<file path="src/rtl/tone_envelope.sv">
// tone_envelope
// ADSR amplitude envelope that gates a 1-bit square-wave tone with a
// volume PWM derived from the current envelope level.
//
// Ports:
//   clk_i       system clock
//   rst_i       synchronous active-high reset
//   tone_i      square-wave tone from the PWM modulator
//   note_on_i   single-cycle note trigger (retriggers ATTACK from any state)
//   note_off_i  single-cycle note release (ATTACK/DECAY/SUSTAIN -> RELEASE)
//   level_o     current envelope level (registered)
//   state_o     envelope state: IDLE=0 ATTACK=1 DECAY=2 SUSTAIN=3 RELEASE=4
//   sound_o     gated audio bit, registered: tone_i & (vol_cnt < level)
module tone_envelope #(
    parameter int                LVL_BW      = 8,
    parameter logic [23:0]       TICK_DIV    = 24'd4800,
    parameter logic [LVL_BW-1:0] ATTACK_INC  = 8'd16,
    parameter logic [LVL_BW-1:0] DECAY_DEC   = 8'd4,
    parameter logic [LVL_BW-1:0] SUSTAIN_LVL = 8'd128,
    parameter logic [LVL_BW-1:0] RELEASE_DEC = 8'd8
) (
    input  logic              clk_i,
    input  logic              rst_i,
    input  logic              tone_i,
    input  logic              note_on_i,
    input  logic              note_off_i,
    output logic [LVL_BW-1:0] level_o,
    output logic [2:0]        state_o,
    output logic              sound_o
);

    localparam logic [2:0] ST_IDLE    = 3'd0;
    localparam logic [2:0] ST_ATTACK  = 3'd1;
    localparam logic [2:0] ST_DECAY   = 3'd2;
    localparam logic [2:0] ST_SUSTAIN = 3'd3;
    localparam logic [2:0] ST_RELEASE = 3'd4;

    // Full-scale level widened by one bit so saturation can be detected.
    localparam logic [LVL_BW:0] LVL_MAX = {1'b0, {LVL_BW{1'b1}}};

    logic [23:0]       tick_cnt_q, tick_cnt_d;
    logic [LVL_BW-1:0] vol_cnt_q, vol_cnt_d;
    logic [LVL_BW-1:0] level_q, level_d;
    logic [2:0]        state_q, state_d;
    logic              sound_q, sound_d;

    logic              tick_s;
    logic              releasable_s;
    logic [LVL_BW:0]   att_sum_s;
    logic [LVL_BW:0]   dec_diff_s;
    logic [LVL_BW:0]   rel_diff_s;

    // Envelope tick divider; a note-on realigns it so the first tick lands
    // exactly TICK_DIV cycles after the trigger.
    always_comb begin
        tick_s = (tick_cnt_q == (TICK_DIV - 24'd1));
        if (note_on_i) begin
            tick_cnt_d = 24'd0;
        end else if (tick_s) begin
            tick_cnt_d = 24'd0;
        end else begin
            tick_cnt_d = tick_cnt_q + 24'd1;
        end
    end

    // Free-running volume PWM ramp; wraps naturally at 2^LVL_BW.
    always_comb begin
        vol_cnt_d = vol_cnt_q + LVL_BW'(1);
    end

    // Envelope FSM and level update. Arithmetic is one bit wider than the
    // level so that attack overflow and decay/release underflow show up in
    // the top bit and can be clamped.
    always_comb begin
        att_sum_s    = {1'b0, level_q} + {1'b0, ATTACK_INC};
        dec_diff_s   = {1'b0, level_q} - {1'b0, DECAY_DEC};
        rel_diff_s   = {1'b0, level_q} - {1'b0, RELEASE_DEC};
        releasable_s = (state_q == ST_ATTACK) || (state_q == ST_DECAY) ||
                       (state_q == ST_SUSTAIN);
        state_d      = state_q;
        level_d      = level_q;

        if (note_on_i) begin
            // Retrigger keeps the level: attack resumes from where it is.
            state_d = ST_ATTACK;
        end else if (note_off_i && releasable_s) begin
            state_d = ST_RELEASE;
        end else if (tick_s) begin
            case (state_q)
                ST_IDLE: begin
                    level_d = '0;
                end
                ST_ATTACK: begin
                    if (att_sum_s >= LVL_MAX) begin
                        level_d = '1;
                        state_d = ST_DECAY;
                    end else begin
                        level_d = att_sum_s[LVL_BW-1:0];
                    end
                end
                ST_DECAY: begin
                    // A sustain level at full scale makes this exit on the
                    // first tick with the level still at full scale.
                    if (dec_diff_s[LVL_BW] || (dec_diff_s[LVL_BW-1:0] <= SUSTAIN_LVL)) begin
                        level_d = SUSTAIN_LVL;
                        state_d = ST_SUSTAIN;
                    end else begin
                        level_d = dec_diff_s[LVL_BW-1:0];
                    end
                end
                ST_SUSTAIN: begin
                    level_d = level_q;
                end
                ST_RELEASE: begin
                    if (rel_diff_s[LVL_BW] || (rel_diff_s[LVL_BW-1:0] == '0)) begin
                        level_d = '0;
                        state_d = ST_IDLE;
                    end else begin
                        level_d = rel_diff_s[LVL_BW-1:0];
                    end
                end
                default: begin
                    level_d = '0;
                    state_d = ST_IDLE;
                end
            endcase
        end else begin
            state_d = state_q;
            level_d = level_q;
        end
    end

    // Audio gate: tone passes while the PWM ramp is below the level.
    always_comb begin
        sound_d = tone_i & (vol_cnt_q < level_q);
    end

    // State registers with synchronous reset.
    always_ff @(posedge clk_i) begin
        if (rst_i) begin
            tick_cnt_q <= 24'd0;
            vol_cnt_q  <= '0;
            level_q    <= '0;
            state_q    <= ST_IDLE;
            sound_q    <= 1'b0;
        end else begin
            tick_cnt_q <= tick_cnt_d;
            vol_cnt_q  <= vol_cnt_d;
            level_q    <= level_d;
            state_q    <= state_d;
            sound_q    <= sound_d;
        end
    end

    assign level_o = level_q;
    assign state_o = state_q;
    assign sound_o = sound_q;

endmodule

</file>
<file path="config.mk">
export PLATFORM = asap7
export DESIGN_NAME = tone_envelope
export DESIGN_NICKNAME = d
export VERILOG_FILES = /design/src/rtl/tone_envelope.sv
export SDC_FILE = /design/constraint.sdc
export NUM_CORES = 1
export LEC_CHECK = 0
export BUFFER_PORTS_ARGS = -buffer_cell BUFx2_ASAP7_75t_R
export CORE_MARGIN = 1.2
export CORE_UTILIZATION = 54
export CORNER = TC
export DETAILED_ROUTE_END_ITERATION = 6
export GPL_TIMING_DRIVEN = 0
export PLACE_DENSITY = 0.81
export SLEW_MARGIN = 10
export SYNTH_ARGS = -nofsm -noshare
export SYNTH_HDL_FRONTEND = slang
export SYNTH_SLANG_ARGS = --single-unit
</file>
<file path="constraint.sdc">
# times in ps, capacitances in fF
create_clock -name clk_i -period 360 [get_ports clk_i]
set_clock_uncertainty 5 [all_clocks]
set_input_delay 18 -clock clk_i [delete_from_list [all_inputs] [get_ports clk_i]]
set_output_delay 18 -clock clk_i [all_outputs]
set_load 2 [all_outputs]
</file>
==> flow_summary.toml, run 1 <==
[timing]
slew_viol_final = 0
worst_slew_pin_slew_ps = 77.3
period_needed_ps = 364
timing_hold_violations_final = 0
timing.final.ws_setup_ps = -4.06
timing.slew.headroom = 0.759
max_clock_freq_mhz = 2750
setup_violations = 1
post-route-period-util = 1.01
rsz0062_at_grt = "true"
timing.hold.ws_ps = 6.99

[yosys]
synthesized_area_um2 = 34.3
ys_seq_elements = 43
share_of_synthesized_flip_flops_with_an_asynchronous_set_or_reset = 0
synth_most_common_cell = "DFFHQNx1"
net_count_after_synthesis = 275
synthesis.yosys.warnings = 1
most_common_flop_cell_mapped_by_yosys = "DFFHQNx1"
yosysUniqueCellTypes = 34
netlist_instances = 270
yosysTopAreaCell = "DFFHQNx1"
synth_top_cells_by_area = "DFFHQNx1 (37%), AND3x1 (7.7%), NAND2x1 (6.9%), OR3x1 (4.8%), OR2x2 (4.3%)"
avgSynthCellArea_um2 = 0.127
synthDominantCellAreaShare = 0.366
synth_top_cells_by_count = "DFFHQNx1 (43), AND3x1 (30), NAND2x1 (27)"
seq_area_frac_synth = 0.366

[die]
horizontal_extent_of_the_die_um = 10.4
io_pins = 17
die_area_um2 = 107
core_region_area_um2 = 59.6
die_height_um = 10.4
core.rowCount = 28
effective_utilization_at_floorplan = 0.575

[min_path]
holdCritPathClass = "in2reg"
worst_hold_path.num_cells = 4
holdPathEnd = "level_o[7]"
worstHoldStart = "rst_i"

[routing]
first_iteration_detailed_routing_drc_count = 48
route.m3.wl_um = 300
ant_nets = 0
drt-vias-per-instance = 7.16
drt_first_pass_iters = 2
via_count = 2628
m2_length_um = 247
m4_length_um = 51
routed_wire_length_per_instance_um = 1.67
final_routed_wirelength_across_all_metal_layers_um = 614
drc_errors = 0

[layout]
finish.instance_area_um2 = 39.2
layout.filler_cells = 323
flow.area_growth_from_synthesis_pct = 14.3
post_route_cells_drive_above_1_share = 0.334
regArea_um2 = 12.5
final_net_count = 315
num_antenna_cells = 0
multiInputGateArea_um2 = 20.1

[run]
drv.max_cap_violation_count = 0

[clock_network]
clk_transition_reported_paths_ps = 39
numCtsBuffers = 5
worst_skew_pair.late_latency_ps = 55
cts.path.max_buffers = 2
post_cts_resized = 0
tritoncts_clock_tree = "done"
cts_sinks = 43
number_of_levels_in_the_clock_h_tree = 2
clockRootBuffer = "BUFx2"

[critical_path]
reg2reg_setup_slack_ps = -4
worstReg2RegEnd = "tick_cnt_q[22]"
worst-setup-path-type = "reg2reg"
arrival_time_at_the_worst_endpoint_ps = 403
regToRegStartpoint = "tick_cnt_q[0]"
ff2ff_path_depth = 7
endpoint_class_of_the_critical_path = "flop"
worst_setup_path_start_kind = "flop"
worst-path-max-fanout = 7
crit_required_ps = 399

[pwr]
post-layout-total-power_uw = 236
total_leakage_power_nw = 38.2
max_vdd_drop_uv = 2070
power_density_nw_per_um2 = 6030

[global_routing]
global_route_wire_length_before_repair_mm = 1.01
number_of_global_route_vias_before_repair = 2328
grt_remaining_overflow = 0
grtUsageTotal = 0.0693
grt_start_max_net_pins = 13

[placed_design]
routabilityCongestion = 0.578
placedInstanceArea_um2 = 37.0
dpl.hpwl_um = 446
placement.io_buffers = 15

[run_status]
violations = "negative setup slack"
run_status = "finished with violations"
[stage by stage]
step,util,worst slack [ps],cells,TNS (ps)
3_5_place_dp,0.621,-34.9,341,-71.6
5_1_grt,0.658,-9.90,367,-15.3
6_report,0.658,-4.06,367,-4.06
4_1_cts,0.649,-15.4,361,-21.1
2_1_floorplan,-,-16.9,270,-25.5
3_3_place_gp,0.621,-32.3,341,-62.1
[cell usage in the layout, fill, tap and decap left out, types with 12 or more instances in the layout]
| master | instances |
|---|---|
| INVx1 | 17 |
| DFFHQNx1 | 43 |
| NAND2x1 | 27 |
| OR2x2 | 17 |
| AND3x1 | 30 |
| BUFx2 | 39 |
| BUFx3 | 12 |
| OR3x1 | 19 |
[critical path, cell delays in order (launching register included)]
cell      delay (ps)
DFFHQNx1          61
OR5x1             50
BUFx3             25
OR5x1             52
OR3x2             45
OR5x1             55
XOR2x2            40
AND2x4            18
[cells by family after synthesis]
| logic type | after synthesis | share of synthesized area |
|---|---|---|
| buffers and inverters | 29 | 0.0472 |
| AOI/OAI and AO/OA | 38 | 0.131 |
| DFF | 43 | 0.366 |
| and+or+nand+nor | 149 | 0.406 |
| adders and majority gates | 2 | 0.00765 |
| xor gates and xnor gates | 9 | 0.0421 |
[report_power, final]
group | internal (mW) | switching, mW | leakage, nW | total, mW
combinational | 0.00823 | 0.00922 | 28.0 | 0.0175
sequential | 0.142 | 0.00151 | 9.44 | 0.143
clock | 0.0312 | 0.0443 | 0.784 | 0.0754
[worst max-delay path by stage]
stage          slack [ps]        endpoint          start
3_5_place_dp          -35  tick_cnt_q[22]  tick_cnt_q[0]
3_3_place_gp          -32  tick_cnt_q[22]  tick_cnt_q[0]
6_report               -4  tick_cnt_q[22]  tick_cnt_q[0]
4_1_cts               -15  tick_cnt_q[22]  tick_cnt_q[3]
2_1_floorplan         -17  tick_cnt_q[22]  tick_cnt_q[0]
5_1_grt               -10  tick_cnt_q[22]  tick_cnt_q[0]
[cell type report]
cell class / instances / area share
Multi-Input combinational cell: 198 / 0.514
Sequential cell: 43 / 0.320
Timing Repair Buffer: 33 / 0.0655
Tap cell: 56 / 0.0417
Buffer: 11 / 0.0208
Inverter: 18 / 0.0205
Clock buffer: 8 / 0.0182
[layer usage]
layer  vias up  track usage  share of wire
M7           -            0              0
M6           0            0              0
M5           0       0.0191          0.023
M4          18       0.0185          0.083
M3         150        0.136           0.49
M2        1415        0.162           0.40
M1        1045            -              -
[sequential cells by signal, summed over array words and instances, names as in the netlist]
register / flops
tick_cnt_q: 24
vol_cnt_q: 8
level_o: 7
state_o: 3
sound_o: 1
[timing repair]
action                     4_1_cts  5_1_grt
hold endpoints to repair         9        1
pin swaps                        8        4
setup buffers                    6        5
hold buffers                     6        1
setup endpoints to repair        5        4
Note: power is estimated with default switching activity, not from simulation.
==> run 2, diff against run 1 <==
--- a/config.mk
+++ b/config.mk
@@ -5,13 +5,13 @@
 export SDC_FILE = /design/constraint.sdc
 export NUM_CORES = 1
 export LEC_CHECK = 0
-export BUFFER_PORTS_ARGS = -buffer_cell BUFx2_ASAP7_75t_R
 export CORE_MARGIN = 1.2
-export CORE_UTILIZATION = 54
+export CORE_UTILIZATION = 55
 export CORNER = TC
 export DETAILED_ROUTE_END_ITERATION = 6
+export DONT_BUFFER_PORTS = 1
 export GPL_TIMING_DRIVEN = 0
-export PLACE_DENSITY = 0.81
+export PLACE_DENSITY = 0.8
 export SLEW_MARGIN = 10
 export SYNTH_ARGS = -nofsm -noshare
 export SYNTH_HDL_FRONTEND = slang
==> flow_summary.toml, run 2 (synthesis results as in run 1) <==
[run_status]
run_status = "finished, final reports clean"

[routing]
route.m3.wl_um = 293
drc_errors = 0
ant_nets = 0
drt_first_pass_iters = 4
first_iteration_detailed_routing_drc_count = 80
m2_length_um = 239
m4_length_um = 64
via_count = 2533
final_routed_wirelength_across_all_metal_layers_um = 610
drt-vias-per-instance = 7.10
topRoutingLayerUsed = "M5"
routed_wire_length_per_instance_um = 1.71

[die]
effective_utilization_at_floorplan = 0.579
core.rowCount = 28
horizontal_extent_of_the_die_um = 10.3
die_area_um2 = 106
io_pins = 17
core_region_area_um2 = 59.2
die_height_um = 10.3

[critical_path]
cp_slowest_cell = "DFFHQNx1"
timing.critical_path.cells = "OR5x1 -> BUFx3 -> OR5x1 -> OR3x2 -> OR5x1 -> XOR2x2 -> AND2x4"
worst-path-max-fanout = 7
crit_required_ps = 403
cp.buffers_inverters = 1
crit_path_max_incr_delay_ps = 62
cpMostUsedCell = "OR5x1"
endpoint_class_of_the_critical_path = "flop"
worst_setup_path_start_kind = "flop"
critical-path-top-delay-family = "simple AND/OR/NAND/NOR gates"
worst-setup-path-type = "reg2reg"
arrival_time_at_the_worst_endpoint_ps = 403

[timing]
period_needed_ps = 359
slew_viol_final = 0
rsz0062_at_grt = "true"
worst_slew_pin_slew_ps = 77.9
setup_violations = 0
timing.hold.ws_ps = 3.91
post-route-period-util = 0.999
max_clock_freq_mhz = 2780
sum_of_negative_setup_slack_ps = 0
timing_hold_violations_final = 0
timing.final.ws_setup_ps = 0.520
timing.slew.headroom = 0.756

[layout]
post_route_cells_drive_above_1_share = 0.312
layout.filler_cells = 318
finish.cell_count_without_fillers = 357
regArea_um2 = 12.5
layout.cells.most_common_list = "DFFHQNx1 (43), AND3x1 (30), BUFx2 (27), NAND2x1 (27), OR3x1 (19)"
finalCoreUtilization = 0.655
layout_commonest_cell = "DFFHQNx1"
multiInputGateArea_um2 = 20.1
largest-register = "tick_cnt_q"
final_net_count = 305
largest_register_ffs = 24
num_antenna_cells = 0
flow.area_growth_from_synthesis_pct = 13.1

[placed_design]
dp.cells = 326
routabilityCongestion = 0.588
pre_cts_ws_ps = -32.4
dpl.hpwl_um = 439
placement.io_buffers = 0

[clock_network]
clk_transition_reported_paths_ps = 41
number_of_levels_in_the_clock_h_tree = 2
tritoncts_clock_tree = "done"
cts_sinks = 43
post_cts_resized = 0
cts.path.max_buffers = 2
worst_skew_pair.late_latency_ps = 55
numCtsBuffers = 5
clockRootBuffer = "BUFx2"

[run]
drv.max_cap_violation_count = 0

[pwr]
share_seq_of_total_power = 0.552
max_vdd_drop_uv = 1900
p_switching_uw = 57.8
power_density_nw_per_um2 = 6680
swShare = 0.223
p_comb_frac = 0.066
total_leakage_power_nw = 37.5
clock_power_share = 0.382
internal-power_uw = 201

[global_routing]
number_of_global_route_vias_before_repair = 2330
grtUsageTotal = 0.0693
grt_remaining_overflow = 0
global_route_wire_length_before_repair_mm = 1.01
grt_start_max_net_pins = 14

[min_path]
holdCritPathClass = "in2reg"
run 2: worst min-delay path: stages:
cell	delay, ps
BUFx2	15
AO21x1	20
AND3x1	16
BUFx2	17
run 2: metal layers:
layer / vias up / track usage
M1: 1025 / -
M2: 1334 / 0.158
M3: 157 / 0.138
M4: 17 / 0.0223
M5: 0 / 0.0158
M6: 0 / 0
M7: - / 0
run 2: timing repair:
| action | 4_1_cts | 5_1_grt |
|---|---|---|
| hold buffers | 11 | 1 |
| pin swaps | 5 | 9 |
| hold endpoints to repair | 12 | 1 |
| endpoints found under the setup margin | 5 | 5 |
| setup buffers | 8 | 3 |
run 2: layout make-up:
cell class,instances,area share
multi-input combinational,198,0.519
sequential,43,0.323
timing repair buffer,23,0.0474
tap,56,0.0421
clock buffer,8,0.0267
buffer,11,0.0210
inverter,18,0.0207
run 2: stage by stage:
stage / area, um2 / power [mW]
finish: 38.8 / 0.259
global placement: 35.9 / 0.164
CTS: 38.5 / 0.260
floorplan: 34.3 / 0.162
global route: 38.8 / 0.265
detailed placement: 35.9 / 0.164
run 2: worst paths after layout:
path,slack (ps),cells after the start,startpoint,end
hold / removal,4,4,note_off_i,state_o[2]
setup / recovery,0.5,7,tick_cnt_q[0],tick_cnt_q[22]
hold reg to reg,62,2,tick_cnt_q[10],tick_cnt_q[10]
setup reg to reg,0.5,7,tick_cnt_q[0],tick_cnt_q[22]
run 2: power by group through the flow:
| stage | sequential, mW | combinational [mW] | clock (mW) |
|---|---|---|---|
| after floorplan | 0.150 | 0.0126 | 0 |
| after global placement | 0.150 | 0.0140 | 0 |
| after detailed placement | 0.150 | 0.0141 | 0 |
| after CTS | 0.143 | 0.0168 | 0.0998 |
| after global routing | 0.143 | 0.0179 | 0.104 |
| final | 0.143 | 0.0171 | 0.0990 |
==> run 3, diff against run 2 <==
--- a/config.mk
+++ b/config.mk
@@ -12,6 +12,7 @@
 export DONT_BUFFER_PORTS = 1
 export GPL_TIMING_DRIVEN = 0
 export PLACE_DENSITY = 0.8
+export SETUP_SLACK_MARGIN = 30.0
 export SLEW_MARGIN = 10
 export SYNTH_ARGS = -nofsm -noshare
 export SYNTH_HDL_FRONTEND = slang
==> flow_summary.toml, run 3 (synthesis results as in run 1) <==
[run_status]
run_status = "finished, final reports clean"

[timing]
worst_slew_pin_slew_ps = 78.4
max_clock_freq_mhz = 2820
timing_hold_violations_final = 0
setup_violations = 0
period_needed_ps = 354
rsz0062_at_grt = "true"
timing.slew.headroom = 0.755
slew_viol_final = 0
post-route-period-util = 0.983
timing.hold.ws_ps = 2.97

[critical_path]
worstReg2RegEnd = "tick_cnt_q[22]"
critical-path-top-delay-family = "simple AND/OR/NAND/NOR gates"
cp_slowest_cell = "DFFHQNx1"
arrival_time_at_the_worst_endpoint_ps = 396
worst-path-max-fanout = 4
cpMostUsedCell = "OR5x1"
timing.critical_path.cells = "OR5x1 -> BUFx3 -> OR5x1 -> OR3x2 -> OR5x1 -> XOR2x2 -> AND2x4"
ff2ff_path_depth = 7
regToRegStartpoint = "tick_cnt_q[1]"
cp.buffers_inverters = 1
worst_setup_path_start_kind = "flop"
endpoint_class_of_the_critical_path = "flop"
reg2reg_setup_slack_ps = 6
worst-setup-path-type = "reg2reg"
crit_path_max_incr_delay_ps = 62
crit_required_ps = 402

[die]
io_pins = 17
die_height_um = 10.3
horizontal_extent_of_the_die_um = 10.3
die_area_um2 = 106
effective_utilization_at_floorplan = 0.579
core_region_area_um2 = 59.2
core.rowCount = 28

[pwr]
internal-power_uw = 195
max_vdd_drop_uv = 2580
swShare = 0.244
p_comb_frac = 0.067
power_density_nw_per_um2 = 6500
clock_power_share = 0.378
post-layout-total-power_uw = 258
share_seq_of_total_power = 0.555
p_switching_uw = 62.9
total_leakage_power_nw = 39.7

[layout]
num_antenna_cells = 0
layout.cells.most_common_list = "DFFHQNx1 (42), AND3x1 (30), NAND2x1 (26), BUFx2 (23), OR3x1 (19)"
flow.area_growth_from_synthesis_pct = 15.8
finish.instance_area_um2 = 39.7
finalCoreUtilization = 0.671
layout_commonest_cell = "DFFHQNx1"
final_net_count = 309
largest-register = "tick_cnt_q"
largest_register_ffs = 24
post_route_cells_drive_above_1_share = 0.338

[global_routing]
grtUsageTotal = 0.0715
grt_remaining_overflow = 0
number_of_global_route_vias_before_repair = 2248
grt_start_max_net_pins = 16
global_route_wire_length_before_repair_mm = 1.04

[clock_network]
number_of_levels_in_the_clock_h_tree = 2
cts_sinks = 43
cts.path.max_buffers = 2
numCtsBuffers = 5
tritoncts_clock_tree = "done"
worst_skew_pair.late_latency_ps = 57
clockRootBuffer = "BUFx2"
clk_transition_reported_paths_ps = 45

[routing]
final_routed_wirelength_across_all_metal_layers_um = 635
drc_errors = 0
drt-vias-per-instance = 7.19
first_iteration_detailed_routing_drc_count = 61
routed_wire_length_per_instance_um = 1.76
via_count = 2595
drt_first_pass_iters = 4
ant_nets = 0

[min_path]
holdPathEnd = "state_o[2]"
worstHoldStart = "note_off_i"
worst_hold_path.num_cells = 4
holdCritPathClass = "in2reg"

[placed_design]
placedInstanceArea_um2 = 35.9
placement.io_buffers = 0
dpl.hpwl_um = 426
routabilityCongestion = 0.593

[run]
drv.max_cap_violation_count = 0
-- run 3: cell count changes in the layout (fill, tap and decap cells not counted), moves of 2 or more --
cell | before | now
BUFx3 | 12 | 18
BUFx2 | 27 | 23
BUFx6f | 0 | 2
BUFx4f | 2 | 0
INVx5 | 0 | 2
-- run 3: layout make-up --
cell class	count	area, um2
multi-input cells	198	20.5
fillers	295	19.5
flip-flops and latches	43	12.6
repair buffers	27	2.26
well taps	56	1.63
plain buffers	11	0.919
inverters	18	0.816
clock buffers	6	0.802
clock inverters	2	0.204
-- run 3: worst max-delay path by stage --
| stage | startpoint | end | slack (ps) | cells past startpoint |
|---|---|---|---|---|
| floorplan | tick_cnt_q[0] | tick_cnt_q[22] | -17 | 7 |
| finish | tick_cnt_q[1] | tick_cnt_q[22] | 6 | 7 |
| detailed placement | tick_cnt_q[0] | tick_cnt_q[22] | -32 | 7 |
| global route | tick_cnt_q[1] | tick_cnt_q[22] | -0.3 | 7 |
| CTS | tick_cnt_q[4] | tick_cnt_q[22] | 5 | 7 |
| global placement | tick_cnt_q[0] | tick_cnt_q[22] | -30 | 7 |
-- run 3: timing repair --
item	CTS	global route
endpoints found under the setup margin	11	12
endpoints found under the hold margin	13	0
setup buffers	10	6
gates resized for setup	2	11
pin swaps	7	13
hold buffers	11	0
-- run 3: worst min-delay path: cells and delay by family --
family	cells	cell delay, ps
compound gates	1	20
buf+inv	2	33
simple gates	1	16
-- run 3: through the flow --
| step | setup WS, ps | setup TNS (ps) | instances |
|---|---|---|---|
| 6_report | 5.99 | 0 | 361 |
| 5_1_grt | -0.283 | -0.283 | 361 |
| 4_1_cts | 4.68 | 0 | 355 |
| 3_5_place_dp | -31.8 | -61.0 | 326 |
| 3_3_place_gp | -30.5 | -55.4 | 326 |
| 2_1_floorplan | -16.9 | -25.5 | 270 |
-- run 3: power groups by stage --
stage / logic, mW / clock network [mW] / registers [mW]
after global routing: 0.0181 / 0.103 / 0.143
after floorplan: 0.0126 / 0 / 0.150
after CTS: 0.0170 / 0.0980 / 0.143
after detailed placement: 0.0141 / 0 / 0.150
after global placement: 0.0140 / 0 / 0.150
final: 0.0174 / 0.0975 / 0.143
-- run 3: routing by layer --
layer	wire, um	vias up	global-route usage	share of wire
M4	61	22	0.0197	0.096
M7	0	-	0	0
M1	-	1033	-	-
M3	304	157	0.136	0.48
M5	19	0	0.0212	0.030
M6	0	0	0	0
M2	250	1383	0.170	0.39
